==> config.mk <==
export PLATFORM = asap7
export DESIGN_NAME = ecg_bank_switcher_flat
export DESIGN_NICKNAME = d
export VERILOG_FILES = /design/src/rtl/ecg_buf_pkg.sv /design/src/rtl/ecg_bank_switcher_if.sv /design/src/rtl/ecg_ring_ptr.sv /design/src/rtl/ecg_bank_switcher.sv /design/src/flat_wrapper.sv
export SDC_FILE = /design/constraint.sdc
export NUM_CORES = 1
export LEC_CHECK = 0
export BUFFER_PORTS_ARGS = -buffer_cell BUFx4_ASAP7_75t_R
export CAP_MARGIN = 20
export CORE_MARGIN = 0.75
export CORE_UTILIZATION = 47
export CORNER = WC
export DETAILED_ROUTE_END_ITERATION = 16
export GPL_ROUTABILITY_DRIVEN = 0
export MAX_ROUTING_LAYER = M5
export PLACE_DENSITY = 0.89
export SYNTH_ARGS = -nofsm -noshare
export SYNTH_HDL_FRONTEND = slang
export SYNTH_SLANG_ARGS = --single-unit
export TNS_END_PERCENT = 10
==> constraint.sdc <==
# times in ps, capacitances in fF
create_clock -name clk -period 420 [get_ports clk]
set_clock_uncertainty 15 [all_clocks]
set_input_delay 21 -clock clk [delete_from_list [all_inputs] [get_ports clk]]
set_output_delay 21 -clock clk [all_outputs]
set_load 3 [all_outputs]
==> src/rtl/ecg_buf_pkg.sv <==
// rtl/ecg_buf_pkg.sv - shared constants, bank index type and clog2 helper for the ECG frame buffer
package ecg_buf_pkg;

  localparam int NB_DEF        = 2;
  localparam int AW_DEF        = 12;
  localparam int DW_DEF        = 32;
  localparam int FRAME_LEN_DEF = 4096;

  // Wide enough for the largest supported ring (8 banks).
  typedef logic [2:0] bank_idx_t;

  function automatic int clog2(input int v);
    int r;
    r = 0;
    while ((1 << r) < v) r++;
    return r;
  endfunction

endpackage

==> src/rtl/ecg_bank_switcher_if.sv <==
// rtl/ecg_bank_switcher_if.sv - flattened A/B port bus of the NB dual-port BRAM banks
interface ecg_bank_switcher_if #(
  parameter int NB = 2,
  parameter int AW = 12,
  parameter int DW = 32
);

  logic [NB*AW-1:0] bank_addra;
  logic [NB-1:0]    bank_wea;
  logic [NB*DW-1:0] bank_dina;
  logic [NB*AW-1:0] bank_addrb;
  logic [NB-1:0]    bank_enb;
  logic [NB*DW-1:0] bank_doutb;

  modport master (
    output bank_addra, bank_wea, bank_dina,
    output bank_addrb, bank_enb,
    input  bank_doutb
  );

  modport slave (
    input  bank_addra, bank_wea, bank_dina,
    input  bank_addrb, bank_enb,
    output bank_doutb
  );

endinterface

==> src/rtl/ecg_ring_ptr.sv <==
// rtl/ecg_ring_ptr.sv - bank ring pointer, steps 0..NB-1 and wraps on advance
module ecg_ring_ptr import ecg_buf_pkg::*; #(
  parameter  int NB = NB_DEF,
  localparam int W  = clog2(NB)
) (
  input  logic         clk,
  input  logic         rst,
  input  logic         advance,
  output logic [W-1:0] ptr
);

  logic [W-1:0] ptr_q, ptr_d;

  always_comb begin
    ptr_d = ptr_q;
    if (advance) begin
      ptr_d = (ptr_q == W'(NB - 1)) ? '0 : ptr_q + W'(1);
    end
  end

  always_ff @(posedge clk) begin
    if (rst) ptr_q <= '0;
    else     ptr_q <= ptr_d;
  end

  assign ptr = ptr_q;

endmodule

==> src/rtl/ecg_bank_switcher.sv <==
// rtl/ecg_bank_switcher.sv - NB-bank ring frame buffer controller between ECG front-end and reader
module ecg_bank_switcher import ecg_buf_pkg::*; #(
  parameter  int NB        = NB_DEF,
  parameter  int AW        = AW_DEF,
  parameter  int DW        = DW_DEF,
  parameter  int FRAME_LEN = FRAME_LEN_DEF,
  parameter  int CW        = 16,
  localparam int BW        = clog2(NB),
  localparam int FW        = clog2(NB + 1)
) (
  input  logic                       clk,
  input  logic                       rst,
  input  logic                       wr_valid,
  input  logic [DW-1:0]              wr_data,
  output logic                       wr_ready,
  output logic                       rd_frame_valid,
  output logic [BW-1:0]              rd_bank,
  input  logic                       rd_en,
  input  logic [AW-1:0]              rd_addr,
  output logic [DW-1:0]              rd_data,
  input  logic                       rd_done,
  output logic [FW-1:0]              full_cnt,
  output logic [CW-1:0]              drop_cnt,
  ecg_bank_switcher_if.master        bank
);

  logic [FW-1:0]    full_cnt_q, full_cnt_d;
  logic [CW-1:0]    drop_cnt_q, drop_cnt_d;
  logic [AW-1:0]    wr_addr_q, wr_addr_d;
  logic [NB-1:0]    wea_q, wea_d;
  logic [NB*AW-1:0] addra_q, addra_d;
  logic [NB*DW-1:0] dina_q, dina_d;
  logic [BW-1:0]    rd_sel_q, rd_sel_d;
  logic             rd_vld_q, rd_vld_d;
  logic [DW-1:0]    rd_hold_q, rd_hold_d;

  logic [BW-1:0]    wr_ptr, rd_ptr;
  logic             accept, reject, frame_done, rd_release;
  logic [NB*AW-1:0] addrb;
  logic [NB-1:0]    enb;
  logic [DW-1:0]    rd_mux;

  assign wr_ready       = (full_cnt_q != FW'(NB));
  assign rd_frame_valid = (full_cnt_q != '0);
  assign accept         = wr_valid && wr_ready;
  assign reject         = wr_valid && !wr_ready;
  assign frame_done     = accept && (wr_addr_q == AW'(FRAME_LEN - 1));
  assign rd_release     = rd_done && rd_frame_valid;

  ecg_ring_ptr #(.NB(NB)) u_wr_ptr (
    .clk     (clk),
    .rst     (rst),
    .advance (frame_done),
    .ptr     (wr_ptr)
  );

  ecg_ring_ptr #(.NB(NB)) u_rd_ptr (
    .clk     (clk),
    .rst     (rst),
    .advance (rd_release),
    .ptr     (rd_ptr)
  );

  // A completion and a release in the same cycle cancel out.
  always_comb begin
    full_cnt_d = full_cnt_q;
    case ({frame_done, rd_release})
      2'b10:   full_cnt_d = full_cnt_q + FW'(1);
      2'b01:   full_cnt_d = full_cnt_q - FW'(1);
      default: full_cnt_d = full_cnt_q;
    endcase
  end

  always_comb begin
    drop_cnt_d = drop_cnt_q;
    if (reject && (drop_cnt_q != '1)) drop_cnt_d = drop_cnt_q + CW'(1);
    wr_addr_d = wr_addr_q;
    if (accept) wr_addr_d = frame_done ? '0 : wr_addr_q + AW'(1);
  end

  always_comb begin
    wea_d   = '0;
    addra_d = addra_q;
    dina_d  = dina_q;
    for (int b = 0; b < NB; b++) begin
      if (accept && (wr_ptr == BW'(b))) begin
        wea_d[b]             = 1'b1;
        addra_d[b*AW +: AW]  = wr_addr_q;
        dina_d[b*DW +: DW]   = wr_data;
      end
    end
  end

  // Read side: only the bank under rd_ptr sees the reader's address and strobe.
  always_comb begin
    addrb  = '0;
    enb    = '0;
    rd_mux = '0;
    for (int b = 0; b < NB; b++) begin
      if (rd_ptr == BW'(b)) begin
        addrb[b*AW +: AW] = rd_addr;
        enb[b]            = rd_en && rd_frame_valid;
      end
      if (rd_sel_q == BW'(b)) rd_mux = bank.bank_doutb[b*DW +: DW];
    end
  end

  // The bank select is captured with the strobe so a coincident rd_done cannot redirect the data.
  always_comb begin
    rd_vld_d  = rd_en && rd_frame_valid;
    rd_sel_d  = rd_vld_d ? rd_ptr : rd_sel_q;
    rd_hold_d = rd_vld_q ? rd_mux : rd_hold_q;
  end

  always_ff @(posedge clk) begin
    if (rst) begin
      full_cnt_q <= '0;
      drop_cnt_q <= '0;
      wr_addr_q  <= '0;
      wea_q      <= '0;
      addra_q    <= '0;
      dina_q     <= '0;
      rd_sel_q   <= '0;
      rd_vld_q   <= 1'b0;
      rd_hold_q  <= '0;
    end else begin
      full_cnt_q <= full_cnt_d;
      drop_cnt_q <= drop_cnt_d;
      wr_addr_q  <= wr_addr_d;
      wea_q      <= wea_d;
      addra_q    <= addra_d;
      dina_q     <= dina_d;
      rd_sel_q   <= rd_sel_d;
      rd_vld_q   <= rd_vld_d;
      rd_hold_q  <= rd_hold_d;
    end
  end

  assign rd_data         = rd_vld_q ? rd_mux : rd_hold_q;
  assign rd_bank         = rd_ptr;
  assign full_cnt        = full_cnt_q;
  assign drop_cnt        = drop_cnt_q;
  assign bank.bank_wea   = wea_q;
  assign bank.bank_addra = addra_q;
  assign bank.bank_dina  = dina_q;
  assign bank.bank_addrb = addrb;
  assign bank.bank_enb   = enb;

endmodule

==> src/flat_wrapper.sv <==
// flat-port wrapper written by rule: the top's interface ports become plain ports
module ecg_bank_switcher_flat import ecg_buf_pkg::*;
#(
  parameter  int NB        = NB_DEF,
  parameter  int AW        = AW_DEF,
  parameter  int DW        = DW_DEF,
  parameter  int FRAME_LEN = FRAME_LEN_DEF,
  parameter  int CW        = 16,
  localparam int BW        = clog2(NB),
  localparam int FW        = clog2(NB + 1)
)
  (clk, rst, wr_valid, wr_data, wr_ready, rd_frame_valid, rd_bank, rd_en, rd_addr, rd_data, rd_done, full_cnt, drop_cnt, bank_bank_addra, bank_bank_wea, bank_bank_dina, bank_bank_addrb, bank_bank_enb, bank_bank_doutb);
  ecg_bank_switcher_if #(.NB(NB), .AW(AW), .DW(DW)) bank_i ();
  input  logic clk;
  input  logic rst;
  input  logic wr_valid;
  input  logic [DW-1:0] wr_data;
  output logic wr_ready;
  output logic rd_frame_valid;
  output logic [BW-1:0] rd_bank;
  input  logic rd_en;
  input  logic [AW-1:0] rd_addr;
  output logic [DW-1:0] rd_data;
  input  logic rd_done;
  output logic [FW-1:0] full_cnt;
  output logic [CW-1:0] drop_cnt;
  output wire logic [$bits(bank_i.bank_addra)-1:0] bank_bank_addra;
  output wire logic [$bits(bank_i.bank_wea)-1:0] bank_bank_wea;
  output wire logic [$bits(bank_i.bank_dina)-1:0] bank_bank_dina;
  output wire logic [$bits(bank_i.bank_addrb)-1:0] bank_bank_addrb;
  output wire logic [$bits(bank_i.bank_enb)-1:0] bank_bank_enb;
  input wire logic [$bits(bank_i.bank_doutb)-1:0] bank_bank_doutb;
  assign bank_bank_addra = bank_i.bank_addra;
  assign bank_bank_wea = bank_i.bank_wea;
  assign bank_bank_dina = bank_i.bank_dina;
  assign bank_bank_addrb = bank_i.bank_addrb;
  assign bank_bank_enb = bank_i.bank_enb;
  assign bank_i.bank_doutb = bank_bank_doutb;
  ecg_bank_switcher #(.NB(NB), .AW(AW), .DW(DW), .FRAME_LEN(FRAME_LEN), .CW(CW)) u_core (.clk(clk), .rst(rst), .wr_valid(wr_valid), .wr_data(wr_data), .wr_ready(wr_ready), .rd_frame_valid(rd_frame_valid), .rd_bank(rd_bank), .rd_en(rd_en), .rd_addr(rd_addr), .rd_data(rd_data), .rd_done(rd_done), .full_cnt(full_cnt), .drop_cnt(drop_cnt), .bank(bank_i));
endmodule
# Word level (Yosys, flattened, before mapping)
# Index checks and enable logic that the tools add are counted.
# classes
eq_ne	5
n_reduce_logical	11
n_bitwise	1
add_sub_neg	6
n_mux	12
# op_table
op	n
32-bit 2-to-1 mux	2
12-bit 2-to-1 mux	3
16-bit by 1-bit adder with 16-bit output (second input constant)	1
16-bit != test (second input constant)	1
12-bit by 1-bit adder with 12-bit output (second input constant)	1
12-bit equality test (second input constant)	1
1-bit logical AND	8
1-bit 2-to-1 mux	6
2-bit case mux with 2 select lines	1
2-bit nonzero test	2
1-bit adder (second input constant)	2
2-bit by 1-bit adder with 2-bit output (second input constant)	1
2-bit by 1-bit equality test with 1-bit output (second input constant)	1
2-bit equality test (second input constant)	1
2-bit != test (second input constant)	1
2-bit by 1-bit subtractor with 2-bit output (second input constant)	1
1-bit logical NOT	1
1-bit NOT	1
# totals
ff_bits	156
elab_cells	48
out_inout_bits	169

# Longest topological paths before layout
# Gate-level depths: netlist of the first run.
# depth
ltp_word	5
ltp_mapped	8

# Cells and area by module
# From an unflattened synthesis of the first run, not the netlist that was laid out.
# unflattened
hier_cells	922
hier_area_um2	110.400
# by_module_without_submodules
module	seq_area_each_um2	area_each_um2	cells_each	instances
ecg_bank_switcher	44.906	109.088	914	1
ecg_ring_ptr	0.292	0.656	4	2

# Worst setup path after synthesis of the first run
# Ideal clock, no wire load.
# synth_path
path_type	flip-flop to flip-flop
startpoint	reg u_core.drop_cnt_q[5], in the netlist u_core.drop_cnt[5]
endpoint	reg u_core.drop_cnt_q[13], in the netlist u_core.drop_cnt[13]
path_slack_ps	-10.7
path_stages_with_launch	6
period_less_slack_ps	430.7
arrival_time_ps	387.6
path_cell_list	DFFHQNx1 OR4x1 OR4x1 OR4x1 XNOR2x2 AND2x2
# synth_between
elab_chain_cells	2
# synth_lines
item	line_no	source
from (decl)	ecg_bank_switcher.sv:28	logic [CW-1:0] drop_cnt_q, drop_cnt_d;
from (signal assigned)	ecg_bank_switcher.sv:128	drop_cnt_q <= drop_cnt_d;
parallel branches: the longest is 2 deep, another holds 16-bit by 1-bit adder with 16-bit output	-	
# Several ways; the timed one is not identified.
# A chain may end at the register's enable or synchronous reset.

# Worst setup path in the final report of the first run
# layout_path
startpoint	reg u_core.rd_sel_q
endpoint	out rd_data[15]
# layout_between
elab_chain_cells	2
# layout_lines
item	line_no	source
from (decl)	ecg_bank_switcher.sv:33	logic [BW-1:0] rd_sel_q, rd_sel_d;
from (signal assigned)	ecg_bank_switcher.sv:133	rd_sel_q <= rd_sel_d;
32-bit 2-to-1 mux	ecg_bank_switcher.sv:104	if (rd_sel_q == BW'(b)) rd_mux = bank.bank_doutb[b*DW +: DW];
32-bit 2-to-1 mux	-	
to (decl)	flat_wrapper.sv:23	output logic [DW-1:0] rd_data;
# No other way between the ends.

==> results_tabular.tex, run 1 <==
\begin{tabular}{lr}
\hline
Metric & Value \\
\hline
\multicolumn{2}{l}{\textbf{Logic synthesis}} \\
\quad Avg Synthesized Cell Area & 0.1211 um2 \\
\quad Ys flop type & DFFHQNx1\_ASAP7\_75t\_R \\
\quad Synth cell count leaders & DFFHQNx1\_ASAP7\_75t\_R, BUFx2\_ASAP7\_75t\_R, INVx1\_ASAP7\_75t\_R \\
\quad Mapped Area & 110.0 um2 \\
\quad Cell type contributing the most total cell area after synthesis & DFFHQNx1\_ASAP7\_75t\_R \\
\quad Sequential share of the synthesized area & 41.34\% \\
\quad Top area cells in the synthesized netlist & DFFHQNx1\_ASAP7\_75t\_R, OA211x2\_ASAP7\_75t\_R, BUFx2\_ASAP7\_75t\_R, AND2x2\_ASAP7\_75t\_R, OR3x1\_ASAP7\_75t\_R \\
\quad Post-Synthesis Cells & 909 \\
\quad Number of library cell types mapped by synthesis & 32 \\
\quad Number of nets in the synthesized netlist & 1022 \\
\quad Synth warnings & 1 \\
\quad Leading cell type by number of instances after synthesis & DFFHQNx1\_ASAP7\_75t\_R \\
\quad Fraction of post-synthesis cell area in the top cell type by area & 41.34\% \\
\quad Share of synthesized registers carrying an async set or reset & 0\% \\
\quad Flip-flop and latch count after synthesis & 156 \\
\multicolumn{2}{l}{\textbf{Place}} \\
\quad Setup WS pre-CTS & -4.132 ps \\
\quad Detailed placement HPWL & 1766 um \\
\quad Number of I/O port buffers & 281 \\
\multicolumn{2}{l}{\textbf{Worst setup path}} \\
\quad Kind of end point of the critical path & primary output \\
\quad Required time of the critical path & 384 ps \\
\quad Arr. time, crit path & 430 ps \\
\quad Critical R2R Launch & u\_core.full\_cnt[1] \\
\quad Largest fanout on the critical path & 33 \\
\quad Cell depth of the worst flop-to-flop path & 6 \\
\quad Worst setup slack for register-to-register paths & 5 ps \\
\quad Crit path kind & reg2out \\
\quad Capture instance of the worst register-to-register path & u\_core.wr\_addr\_q[9] \\
\quad Kind of launch point of the worst setup path & flip-flop \\
\multicolumn{2}{l}{\textbf{Die}} \\
\quad Total die area & 282.2 um2 \\
\quad Die height & 16.80 um \\
\quad Die Wd & 16.80 um \\
\quad Initial core utilization & 47.62\% \\
\quad Placeable core region & 231.1 um2 \\
\quad Cell Rows & 56 \\
\quad Count of pins on the block boundary & 282 \\
\multicolumn{2}{l}{\textbf{GRT}} \\
\quad Overflow after GRT & 0 \\
\quad Via count of the first global-routing pass & 8571 \\
\quad Largest net degree at the start of global routing & 65 \\
\quad Global-route wire length before repair & 3993 um \\
\quad Gr usage total & 14.15\% \\
\multicolumn{2}{l}{\textbf{Timing}} \\
\quad Final critical path time including I/O delays and setup & 465.9 ps \\
\quad RSZ-0062 raised after global routing & yes \\
\quad Worst setup margin & -45.94 ps \\
\quad Max-slew violation total from the final report & 0 \\
\quad Post-route worst hold slack & 7.563 ps \\
\quad Hold Vio Cnt, Final & 0 \\
\quad Count of endpoints failing setup in the final report & 34 \\
\quad Actual transition at the worst max-transition pin & 142.7 ps \\
\quad Normalized max-slew margin & 55.40\% \\
\quad Max Fclk & 2146 MHz \\
\quad Final worst path period share & 110.9\% \\
\multicolumn{2}{l}{\textbf{Finish}} \\
\quad Sequential cell area in the final layout & 45.53 um2 \\
\quad Number of nets at the end of the flow & 1322 \\
\quad ANT cells & 0 \\
\quad Fraction of final layout cells sized beyond drive strength 1 & 59.66\% \\
\quad Area of the multi-input gates & 47.88 um2 \\
\quad Filler Cell Count & 1102 \\
\quad Final core occ & 64.51\% \\
\quad Relative area change from synthesis to final layout & 35.46\% \\
\multicolumn{2}{l}{\textbf{Run}} \\
\quad Total of max-cap violations & 0 \\
\multicolumn{2}{l}{\textbf{Route}} \\
\quad Antenna Violating Nets Remaining & 0 \\
\quad M2 wire length & 863 um \\
\quad DRC violation count after routing & 0 \\
\quad Number of search-and-repair iterations in the first detailed-routing pass & 4 \\
\quad Vias per cell & 6.516 \\
\quad Total M3 wirelength after detailed routing & 1261 um \\
\quad Final routed wirelength across all metal layers & 2509 um \\
\quad Wire per inst & 1.881 um \\
\quad Detailed-route via count & 8692 \\
\quad Routed M4 length & 184 um \\
\quad DR iter-0 viols & 182 \\
\multicolumn{2}{l}{\textbf{Pwr}} \\
\quad Peak supply drop & 2.538 mV \\
\quad Leakage power figure & 2.354 uW \\
\quad PD cells & 5738 nW/um2 \\
\multicolumn{2}{l}{\textbf{Worst hold path}} \\
\quad Hold\_sp & wr\_valid \\
\quad Hold crit path type & in2reg \\
\quad Hold worst-path end & u\_core.drop\_cnt[4] \\
\quad Hold depth & 5 \\
\multicolumn{2}{l}{\textbf{Outcome}} \\
\quad Run status & finished with violations \\
\quad Violations in the final reports & negative setup slack \\
\multicolumn{2}{l}{\textbf{Clocking}} \\
\quad Deepest clock path buffer count & 2 \\
\quad Clock transition at the registers of the reported paths & 24 ps \\
\quad Number of levels in the clock H-tree & 4 \\
\quad TritonCTS buffer count & 17 \\
\quad CTS sink count & 156 \\
\quad Buffer cell driving the clock tree root & BUFx4\_ASAP7\_75t\_R \\
\quad CTS tree & done \\
\quad Worst-skew pair later-pin latency & 123 ps \\
\hline
\end{tabular}
[stage by stage]
| step | area, um2 | setup TNS (ps) | instances | total power, uW |
|---|---|---|---|---|
| 2_1_floorplan | 110.0 | -151.0 | 909 | 445.1 |
| 3_3_place_gp | 134.2 | 0 | 1193 | 487.5 |
| 3_5_place_dp | 134.2 | -6.428 | 1193 | 488.6 |
| 4_1_cts | 148.8 | -1442 | 1333 | 857.4 |
| 5_1_grt | 149.1 | -1969 | 1334 | 875.4 |
| 6_report | 149.1 | -1359 | 1334 | 855.2 |
[where the power goes]
group	switching (uW)	leakage (uW)	internal (uW)	total, uW
Sequential	3.16	0.409	357	361
Combinational	52.8	1.82	76.5	131
Clock	136	0.128	228	363
[layout by cell type (no fill, tap or decap), types with 4 or more instances in the layout]
cell                  instances
AND2x2_ASAP7_75t_R          101
AND3x1_ASAP7_75t_R           19
AO21x1_ASAP7_75t_R           33
AOI21x1_ASAP7_75t_R           5
BUFx10_ASAP7_75t_R           21
BUFx2_ASAP7_75t_R           143
BUFx4_ASAP7_75t_R           281
BUFx6f_ASAP7_75t_R            6
DFFHQNx1_ASAP7_75t_R        154
INVx1_ASAP7_75t_R           110
NAND2x1_ASAP7_75t_R          69
NOR2x1_ASAP7_75t_R            7
OA211x2_ASAP7_75t_R          92
OA21x2_ASAP7_75t_R           36
OAI21x1_ASAP7_75t_R           6
OR2x2_ASAP7_75t_R             6
OR3x1_ASAP7_75t_R            76
OR4x1_ASAP7_75t_R             6
XNOR2x2_ASAP7_75t_R           7
XOR2x2_ASAP7_75t_R            4
[worst max path at each step]
stage | startpoint | endpoint | cells past startpoint
6_report | u_core.rd_sel_q | rd_data[15] | 5
5_1_grt | u_core.rd_sel_q | rd_data[7] | 5
4_1_cts | u_core.rd_sel_q | rd_data[20] | 5
3_5_place_dp | u_core.full_cnt[1] | u_core.drop_cnt[13] | 5
3_3_place_gp | u_core.full_cnt[1] | u_core.drop_cnt[13] | 5
2_1_floorplan | u_core.wr_addr_q[0] | u_core.full_cnt[1] | 7
[worst max-delay path: stages, from the launching register on]
cell and delay, ps:
DFFHQNx1_ASAP7_75t_R 86, BUFx10_ASAP7_75t_R 55, AND2x2_ASAP7_75t_R 40, AO21x1_ASAP7_75t_R 35, OA21x2_ASAP7_75t_R 39, BUFx4_ASAP7_75t_R 46
[registers in the layout, summed over array words and instances, names as in the netlist]
| register | count |
|---|---|
| u_core.bank.bank_addra | 24 |
| u_core.bank.bank_dina | 64 |
| u_core.bank.bank_wea | 2 |
| u_core.drop_cnt | 16 |
| u_core.full_cnt | 2 |
| u_core.rd_hold_q | 32 |
| u_core.rd_sel_q | 1 |
| u_core.rd_vld_q | 1 |
| u_core.u_rd_ptr.ptr | 1 |
| u_core.u_wr_ptr.ptr | 1 |
| u_core.wr_addr_q | 12 |
[what timing repair did]
action / CTS / global route
pin swaps: 0 / 2
setup buffers: 1 / 0
resized for setup: 11 / 6
gates cloned: 0 / 0
endpoints found under the setup margin: 35 / 37
hold endpoints to repair: 125 / 1
hold buffers: 107 / 1
[layer usage]
metal / vias up / GRT usage [%] / share of wire (%)
M4: 250 / 3.195 / 7.3
M5: 0 / 5.143 / 8.0
M2: 4407 / 21.79 / 34
M7: - / - / 0
M6: 0 / - / 0
M1: 3473 / - / -
M3: 562 / 22.87 / 50
[layout make-up]
class	count	share of cell area (%)
tap	112	2.191
sequential	156	30.55
timing repair buffer	435	27.35
inverter	114	3.463
clock inverter	7	0.5869
multi-input combinational	485	32.12
clock buffer	25	3.737
[cells by family after synthesis]
group | count (synthesis) | share of synthesized area (%)
buffers and inverters | 268 | 15.25
DFF | 156 | 41.34
AOI/OAI and AO/OA | 177 | 17.74
and+or+nand+nor | 297 | 24.06
xor gates and xnor gates | 11 | 1.603
(Power assumes the default switching activity.)
==> run 2, diff against run 1 <==
Settings changed: ABC_AREA set to 1.
==> run 2 against run 1 <==
Net effect: the flow still finishes with violations (negative setup slack); critical path depth unchanged; clock power fell by 5.8%; area after synthesis decreased by 3.2%; power decreased by 5.8%; final cell count up 11%; synthesized cell count shrank 7.4%; utilization is 9.5 points higher; highest routed layer unchanged; sequential cell count unchanged; register-to-register slack hardly changed; first-iteration DRC count decreased by 43%.
==> results_tabular.tex, run 2 <==
\begin{tabular}{lr}
\hline
Metric & Value \\
\hline
\multicolumn{2}{l}{\textbf{Logic synthesis}} \\
\quad Avg Synthesized Cell Area & 0.1265 um2 (+4.5\%) \\
\quad Synth warnings & 1 (unchanged) \\
\quad Fraction of post-synthesis cell area in the top cell type by area & 42.70\% (+1.4 points) \\
\quad Mapped Area & 106.5 um2 (-3.2\%) \\
\quad Synth cell count leaders & OA21x2\_ASAP7\_75t\_R, DFFHQNx1\_ASAP7\_75t\_R, INVx1\_ASAP7\_75t\_R \\
\quad Top area cells in the synthesized netlist & DFFHQNx1\_ASAP7\_75t\_R, OA21x2\_ASAP7\_75t\_R, AOI21x1\_ASAP7\_75t\_R, AND2x2\_ASAP7\_75t\_R, INVx1\_ASAP7\_75t\_R \\
\quad Number of library cell types mapped by synthesis & 23 (-28\%) \\
\quad Number of nets in the synthesized netlist & 955 (-6.6\%) \\
\quad Sequential share of the synthesized area & 42.70\% (+1.4 points) \\
\quad Share of synthesized registers carrying an async set or reset & 0\% (unchanged) \\
\quad Ys flop type & DFFHQNx1\_ASAP7\_75t\_R \\
\quad Post-Synthesis Cells & 842 (-7.4\%) \\
\quad Leading cell type by number of instances after synthesis & OA21x2\_ASAP7\_75t\_R \\
\quad Cell type contributing the most total cell area after synthesis & DFFHQNx1\_ASAP7\_75t\_R \\
\quad Flip-flop and latch count after synthesis & 156 (unchanged) \\
\multicolumn{2}{l}{\textbf{Timing}} \\
\quad Post-route worst hold slack & 8.428 ps (+0.8649 ps) \\
\quad Max Fclk & 2236 MHz (+4.2\%) \\
\quad Max-slew violation total from the final report & 0 (unchanged) \\
\quad Count of endpoints failing setup in the final report & 32 (-5.9\%) \\
\quad Hold Vio Cnt, Final & 0 (unchanged) \\
\quad Worst setup margin & -27.25 ps (+18.69 ps) \\
\quad Final critical path time including I/O delays and setup & 447.2 ps (-18.69 ps) \\
\quad Setup Total Neg Slack & -701.0 ps (+658.2 ps) \\
\quad Normalized max-slew margin & 25.12\% (-30 points) \\
\quad Final worst path period share & 106.5\% (-4.4 points) \\
\quad RSZ-0062 raised after global routing & yes \\
\quad Actual transition at the worst max-transition pin & 239.6 ps (+96.87 ps) \\
\multicolumn{2}{l}{\textbf{Die}} \\
\quad Placeable core region & 222.9 um2 (-3.5\%) \\
\quad Count of pins on the block boundary & 282 (unchanged) \\
\quad Initial core utilization & 47.79\% (+0.17 points) \\
\quad Die height & 16.56 um (-1.5\%) \\
\quad Die Wd & 16.56 um (-1.5\%) \\
\quad Total die area & 274.1 um2 (-2.9\%) \\
\quad Cell Rows & 55 (-1.8\%) \\
\multicolumn{2}{l}{\textbf{Pwr}} \\
\quad Design Power & 805.5 uW (-5.8\%) \\
\quad PD cells & 4879 nW/um2 (-15\%) \\
\quad Proportion of total power due to net switching & 24.03\% (+1.6 points) \\
\quad Combinational cell fraction of total power & 13.4\% (-1.9 points) \\
\quad Internal portion of total power & 609.1 uW (-7.9\%) \\
\quad Portion of total power attributed to the clock network & 42.4\% (about the same) \\
\quad Leakage power figure & 2.829 uW (+20\%) \\
\quad Peak supply drop & 3.464 mV (+37\%) \\
\quad Switching power of the nets & 193.6 uW (+1.0\%) \\
\quad Power share of the sequential group & 44.2\% (+2.0 points) \\
\multicolumn{2}{l}{\textbf{Worst setup path}} \\
\quad Largest fanout on the critical path & 9 (-73\%) \\
\quad Critical path startpoint & u\_core.rd\_vld\_q \\
\quad Required time of the critical path & 384 ps (about the same) \\
\quad Crit path kind & reg2out \\
\quad Critical R2R Launch & u\_core.drop\_cnt[1] \\
\quad Kind of launch point of the worst setup path & flip-flop \\
\quad Kind of end point of the critical path & primary output \\
\quad Arr. time, crit path & 411 ps (-19 ps) \\
\multicolumn{2}{l}{\textbf{Finish}} \\
\quad Area of the multi-input gates & 51.18 um2 (+6.9\%) \\
\quad Sequential cell area in the final layout & 45.53 um2 (unchanged) \\
\quad Relative area change from synthesis to final layout & 54.96\% \\
\quad Fraction of final layout cells sized beyond drive strength 1 & 61.34\% (+1.7 points) \\
\quad Most frequent standard cell in the layout excluding fill and tap cells & BUFx4\_ASAP7\_75t\_R \\
\quad ANT cells & 0 (unchanged) \\
\quad Number of flip-flops under the largest register name & 64 (unchanged) \\
\quad Number of nets at the end of the flow & 1477 (+12\%) \\
\quad Final core occ & 74.05\% (+9.5 points) \\
\quad Filler Cell Count & 888 (-19\%) \\
\quad Commonest non-fill, non-tap cells in the layout & BUFx4\_ASAP7\_75t\_R, BUFx2\_ASAP7\_75t\_R, OA21x2\_ASAP7\_75t\_R \\
\multicolumn{2}{l}{\textbf{Outcome}} \\
\quad Run status & finished with violations \\
\quad Violations in the final reports & negative setup slack \\
\multicolumn{2}{l}{\textbf{GRT}} \\
\quad Overflow after GRT & 0 (unchanged) \\
\quad Gr usage total & 16.98\% (+2.8 points) \\
\quad Via count of the first global-routing pass & 9453 (+10\%) \\
\quad Global-route wire length before repair & 4674 um (+17\%) \\
\quad Largest net degree at the start of global routing & 45 (-31\%) \\
\multicolumn{2}{l}{\textbf{Clocking}} \\
\quad Buffer cell driving the clock tree root & BUFx4\_ASAP7\_75t\_R \\
\quad CTS tree & done \\
\quad CTS sink count & 156 (unchanged) \\
\quad Number of levels in the clock H-tree & 4 (unchanged) \\
\quad Worst-skew pair later-pin latency & 124 ps (about the same) \\
\quad Clock transition at the registers of the reported paths & 26 ps (+3 ps) \\
\quad TritonCTS buffer count & 17 (unchanged) \\
\quad Deepest clock path buffer count & 2 (unchanged) \\
\multicolumn{2}{l}{\textbf{Route}} \\
\quad DR iter-0 viols & 104 (-43\%) \\
\quad Vias per cell & 6.452 (-0.99\%) \\
\quad Number of search-and-repair iterations in the first detailed-routing pass & 4 (unchanged) \\
\quad Wire per inst & 2.005 um (+6.6\%) \\
\quad Final routed wirelength across all metal layers & 2979 um (+19\%) \\
\quad Antenna Violating Nets Remaining & 0 (unchanged) \\
\quad Detailed-route via count & 9587 (+10\%) \\
\quad DRC violation count after routing & 0 (unchanged) \\
\multicolumn{2}{l}{\textbf{Place}} \\
\quad Detailed placement HPWL & 1800 um (+1.9\%) \\
\quad Number of I/O port buffers & 281 (unchanged) \\
\quad Setup WS pre-CTS & -1.998 ps (+2.134 ps) \\
\multicolumn{2}{l}{\textbf{Worst hold path}} \\
\quad Hold crit path type & in2reg \\
\quad Hold\_sp & wr\_data[27] \\
\multicolumn{2}{l}{\textbf{Run}} \\
\quad Total of max-cap violations & 0 (unchanged) \\
\hline
\end{tabular}
## run 2: cell count changes in the layout (fill, tap and decap cells not counted), moves of 22 or more
cell,delta
AOI21x1_ASAP7_75t_R,+55
BUFx6f_ASAP7_75t_R,+30
AOI22x1_ASAP7_75t_R,+32
AO21x1_ASAP7_75t_R,-22
OA21x2_ASAP7_75t_R,+129
BUFx2_ASAP7_75t_R,+106
AND2x2_ASAP7_75t_R,-30
INVx1_ASAP7_75t_R,+23
OR3x1_ASAP7_75t_R,-76
BUFx4_ASAP7_75t_R,-31
OA211x2_ASAP7_75t_R,-92
NOR2x1_ASAP7_75t_R,+34
## run 2: metal layers
layer  global-route usage, %  part of all wire [%]  up-vias  wire length [um]
M5                     5.772                   7.3        0               218
M6                         -                     0        0                 0
M7                         -                     0        -                 0
M2                     25.82                    33     4970               990
M3                     28.51                    52      643              1563
M4                     3.233                   6.9      239               206
M1                         -                     -     3735                 -
## run 2: final timing paths
path                               end  slack, ps  depth (start not counted)
min          u_core.bank.bank_dina[27]          8                          5
max reg2reg         u_core.drop_cnt[8]          5                          7
min reg2reg  u_core.bank.bank_addra[3]         65                          1
max                        rd_data[22]        -27                          5
## run 2: cell type report
class / instances / share of cell area (%)
clock inverters: 10 / 1.033
repair buffers: 554 / 31.85
multi-input cells: 494 / 31.00
inverters: 141 / 3.833
well taps: 110 / 1.943
flip-flops and latches: 156 / 27.58
clock buffers: 21 / 2.764
## run 2: through the flow
step | instance area, um2 | std cells
global route | 165.1 | 1486
finish | 165.1 | 1486
detailed placement | 137.2 | 1205
global placement | 137.2 | 1205
floorplan | 106.5 | 842
CTS | 163.8 | 1482
## run 2: worst max-delay path, stage by stage (launching register included)
cell and delay [ps]:
DFFHQNx3_ASAP7_75t_R 122, BUFx12f_ASAP7_75t_R 43, BUFx12f_ASAP7_75t_R 32, AOI21x1_ASAP7_75t_R 24
AOI22x1_ASAP7_75t_R 28, BUFx6f_ASAP7_75t_R 35
## run 2: cells by family (layout without fill, tap and decap cells)
kind of cell,after synthesis,in the layout,synth area share [%]
AO/OA/AOI/OAI,290,290,30.23
buffers and inverters,192,726,9.470
flip-flops,156,156,42.70
AND/OR/NAND/NOR,204,204,17.60
## run 2: power by group through the flow
| stage | Clock (uW) | Sequential, uW | Combinational [uW] |
|---|---|---|---|
| 6_report | 342 | 356 | 108 |
| 5_1_grt | 354 | 356 | 111 |
| 4_1_cts | 343 | 356 | 106 |
| 3_5_place_dp | 0 | 368 | 84.2 |
| 3_3_place_gp | 0 | 368 | 83.8 |
| 2_1_floorplan | 0 | 367 | 42.1 |
## run 2: what timing repair did
item | in CTS | in global routing
pin swaps | 3 | 7
endpoints found under the setup margin | 46 | 136
hold buffers | 232 | 1
hold endpoints to repair | 118 | 1
setup buffers | 9 | 3
cloned | 5 | 0
resized for setup | 76 | 26
==> run 3, diff against run 2 <==
Settings changed: CORE_UTILIZATION 47 to 45, GPL_ROUTABILITY_DRIVEN 0 to unset, PLACE_DENSITY 0.89 to 0.87.
==> run 3 against run 2 <==
Net effect: the flow still finishes with violations (negative setup slack); global-route usage fell by 0.61 points; wire length down 0.47%; combinational power barely moved; critical path type unchanged; largest power group unchanged; highest routed layer unchanged.
==> results_tabular.tex, run 3 (synthesized netlist as in run 2, its figures left out) <==
\begin{tabular}{lr}
\hline
Metric & Value \\
\hline
\multicolumn{2}{l}{\textbf{GRT}} \\
\quad Global-route wire length before repair & 4595 um (-1.7\%) \\
\quad Gr usage total & 16.37\% (-0.61 points) \\
\quad Via count of the first global-routing pass & 9545 (+0.97\%) \\
\quad Largest net degree at the start of global routing & 45 (unchanged) \\
\quad Overflow after GRT & 0 (unchanged) \\
\multicolumn{2}{l}{\textbf{Clocking}} \\
\quad TritonCTS buffer count & 17 (unchanged) \\
\quad Clock transition at the registers of the reported paths & 24 ps (-2 ps) \\
\quad Number of levels in the clock H-tree & 4 (unchanged) \\
\quad Deepest clock path buffer count & 2 (unchanged) \\
\quad Buffer cell driving the clock tree root & BUFx4\_ASAP7\_75t\_R \\
\quad CTS tree & done \\
\quad Worst-skew pair later-pin latency & 123 ps (about the same) \\
\quad CTS sink count & 156 (unchanged) \\
\multicolumn{2}{l}{\textbf{Die}} \\
\quad Initial core utilization & 45.94\% (-1.8 points) \\
\quad Placeable core region & 231.9 um2 (+4.0\%) \\
\quad Cell Rows & 56 (+1.8\%) \\
\quad Die height & 16.89 um (+2.0\%) \\
\quad Die Wd & 16.89 um (+2.0\%) \\
\quad Count of pins on the block boundary & 282 (unchanged) \\
\quad Total die area & 285.1 um2 (+4.0\%) \\
\multicolumn{2}{l}{\textbf{Route}} \\
\quad DRC violation count after routing & 0 (unchanged) \\
\quad Number of search-and-repair iterations in the first detailed-routing pass & 3 (-1) \\
\quad Wire per inst & 1.990 um (-0.74\%) \\
\quad Final routed wirelength across all metal layers & 2965 um (-0.47\%) \\
\quad DR iter-0 viols & 99 (-4.8\%) \\
\quad Vias per cell & 6.417 (-0.54\%) \\
\quad Antenna Violating Nets Remaining & 0 (unchanged) \\
\quad M2 wire length & 991 um (+0.10\%) \\
\quad Total M3 wirelength after detailed routing & 1514 um (-3.1\%) \\
\quad Detailed-route via count & 9561 (-0.27\%) \\
\quad Routed M4 length & 235 um (+14\%) \\
\multicolumn{2}{l}{\textbf{Worst setup path}} \\
\quad Critical R2R Launch & u\_core.full\_cnt[0] \\
\quad Arr. time, crit path & 414 ps (+3 ps) \\
\quad Critical path startpoint & u\_core.rd\_sel\_q \\
\quad Worst setup slack for register-to-register paths & 9 ps (+3 ps) \\
\quad Capture instance of the worst register-to-register path & u\_core.bank.bank\_dina[37] \\
\quad Cell depth of the worst flop-to-flop path & 8 (+1) \\
\quad Required time of the critical path & 384 ps (about the same) \\
\quad Kind of launch point of the worst setup path & flip-flop \\
\quad Endpoint of the worst setup timing path & rd\_data[29] \\
\quad Crit path kind & reg2out \\
\quad Largest fanout on the critical path & 9 (unchanged) \\
\quad Kind of end point of the critical path & primary output \\
\multicolumn{2}{l}{\textbf{Timing}} \\
\quad Max Fclk & 2223 MHz (-0.56\%) \\
\quad RSZ-0062 raised after global routing & yes \\
\quad Actual transition at the worst max-transition pin & 125.3 ps (-114.3 ps) \\
\quad Final critical path time including I/O delays and setup & 449.8 ps (+2.507 ps) \\
\quad Hold Vio Cnt, Final & 0 (unchanged) \\
\quad Setup Total Neg Slack & -738.8 ps (-37.83 ps) \\
\quad Count of endpoints failing setup in the final report & 32 (unchanged) \\
\quad Final worst path period share & 107.1\% (+0.60 points) \\
\quad Worst setup margin & -29.75 ps (-2.507 ps) \\
\quad Max-slew violation total from the final report & 0 (unchanged) \\
\quad Normalized max-slew margin & 60.85\% (+36 points) \\
\multicolumn{2}{l}{\textbf{Pwr}} \\
\quad Switching power of the nets & 185.5 uW (-4.1\%) \\
\quad PD cells & 4931 nW/um2 (+1.1\%) \\
\quad Leakage power figure & 2.792 uW (-1.3\%) \\
\quad Design Power & 809.7 uW (+0.53\%) \\
\quad Peak supply drop & 2.352 mV (-32\%) \\
\quad Power share of the sequential group & 44.0\% (-0.2 points) \\
\quad Portion of total power attributed to the clock network & 42.6\% (+0.2 points) \\
\quad Combinational cell fraction of total power & 13.4\% (about the same) \\
\quad Internal portion of total power & 621.4 uW (+2.0\%) \\
\quad Proportion of total power due to net switching & 22.91\% (-1.1 points) \\
\multicolumn{2}{l}{\textbf{Place}} \\
\quad Detailed placement HPWL & 1833 um (+1.9\%) \\
\quad Number of I/O port buffers & 281 (unchanged) \\
\quad Gp weighted congestion & 0.6043 \\
\multicolumn{2}{l}{\textbf{Finish}} \\
\quad Most frequent standard cell in the layout excluding fill and tap cells & BUFx4\_ASAP7\_75t\_R \\
\quad ANT cells & 0 (unchanged) \\
\quad Fraction of final layout cells sized beyond drive strength 1 & 61.39\% (about the same) \\
\quad Number of nets at the end of the flow & 1479 (+0.14\%) \\
\quad Number of flip-flops under the largest register name & 64 (unchanged) \\
\quad Final core occ & 70.81\% (-3.2 points) \\
\quad Relative area change from synthesis to final layout & 54.13\% \\
\quad Commonest non-fill, non-tap cells in the layout & BUFx4\_ASAP7\_75t\_R, BUFx2\_ASAP7\_75t\_R, OA21x2\_ASAP7\_75t\_R \\
\multicolumn{2}{l}{\textbf{Run}} \\
\quad Total of max-cap violations & 0 (unchanged) \\
\multicolumn{2}{l}{\textbf{Worst hold path}} \\
\quad Hold crit path type & in2reg \\
\multicolumn{2}{l}{\textbf{Outcome}} \\
\quad Run status & finished with violations \\
\quad Violations in the final reports & negative setup slack \\
\hline
\end{tabular}
[run 3: cell types whose count changed in the layout (fill, tap and decap cells not counted), sizes merged]
cell / delta
BUF: +4
CKINVDC: -2
[run 3: per-stage QoR]
step | cells | area (um2) | hold WS [ps] | worst slack (ps)
after floorplan | 842 | 106.5 | 23.14 | 9.582
after global placement | 1212 | 137.6 | 61.53 | 26.65
after detailed placement | 1212 | 137.6 | 61.76 | 21.30
after CTS | 1491 | 163.8 | 0.6149 | -27.10
after global routing | 1490 | 164.2 | 0.04310 | -43.82
final | 1490 | 164.2 | 2.495 | -29.75
[run 3: what timing repair did]
item,4_1_cts,5_1_grt
gates resized for setup,61,25
gates cloned,4,0
endpoints found under the setup margin,46,66
setup buffers,7,1
pin swaps,1,4
hold endpoints to repair,114,0
hold buffers,237,0
[run 3: area by class of cell]
class	instances	area [um2]
Tap cell	112	3.266
Multi-Input combinational cell	494	51.22
Clock inverter	8	1.006
Sequential cell	156	45.53
Fill cell	962	67.68
Inverter	141	6.357
Clock buffer	23	4.986
Timing Repair Buffer	556	51.83
[run 3: per-layer routing]
| metal | share of wire (%) | global-route usage (%) | up-vias |
|---|---|---|---|
| M7 | 0 | - | - |
| M6 | 0 | - | 0 |
| M5 | 7.6 | 5.188 | 0 |
| M4 | 7.9 | 3.309 | 248 |
| M3 | 51 | 27.56 | 625 |
| M2 | 33 | 25.03 | 4949 |
| M1 | - | - | 3739 |
[run 3: critical path, cell delays in order (launching register included)]
cell and delay (ps):
DFFHQNx2_ASAP7_75t_R 117, INVx4_ASAP7_75t_R 31, BUFx6f_ASAP7_75t_R 41, NAND2x1_ASAP7_75t_R 19, AOI22x1_ASAP7_75t_R 29, BUFx4_ASAP7_75t_R 52
[run 3: power by group through the flow]
stage	clock (uW)	combinational, uW	sequential, uW
3_3_place_gp	0	84.5	368
4_1_cts	347	107	356
2_1_floorplan	0	42.1	367
6_report	345	108	356
5_1_grt	358	112	356
3_5_place_dp	0	85.1	368
[run 3: worst min path at each step]
stage                           start                   endpoint  slack [ps]  cells after the start
after global routing         wr_valid    u_core.bank.bank_wea[0]        0.04                      5
final                        wr_valid        u_core.wr_addr_q[4]           2                      6
after floorplan           wr_data[29]  u_core.bank.bank_dina[29]          23                      1
after detailed placement  wr_data[19]  u_core.bank.bank_dina[51]          62                      2
after CTS                    wr_valid    u_core.bank.bank_wea[1]         0.6                      5
after global placement    wr_data[16]  u_core.bank.bank_dina[16]          62                      2
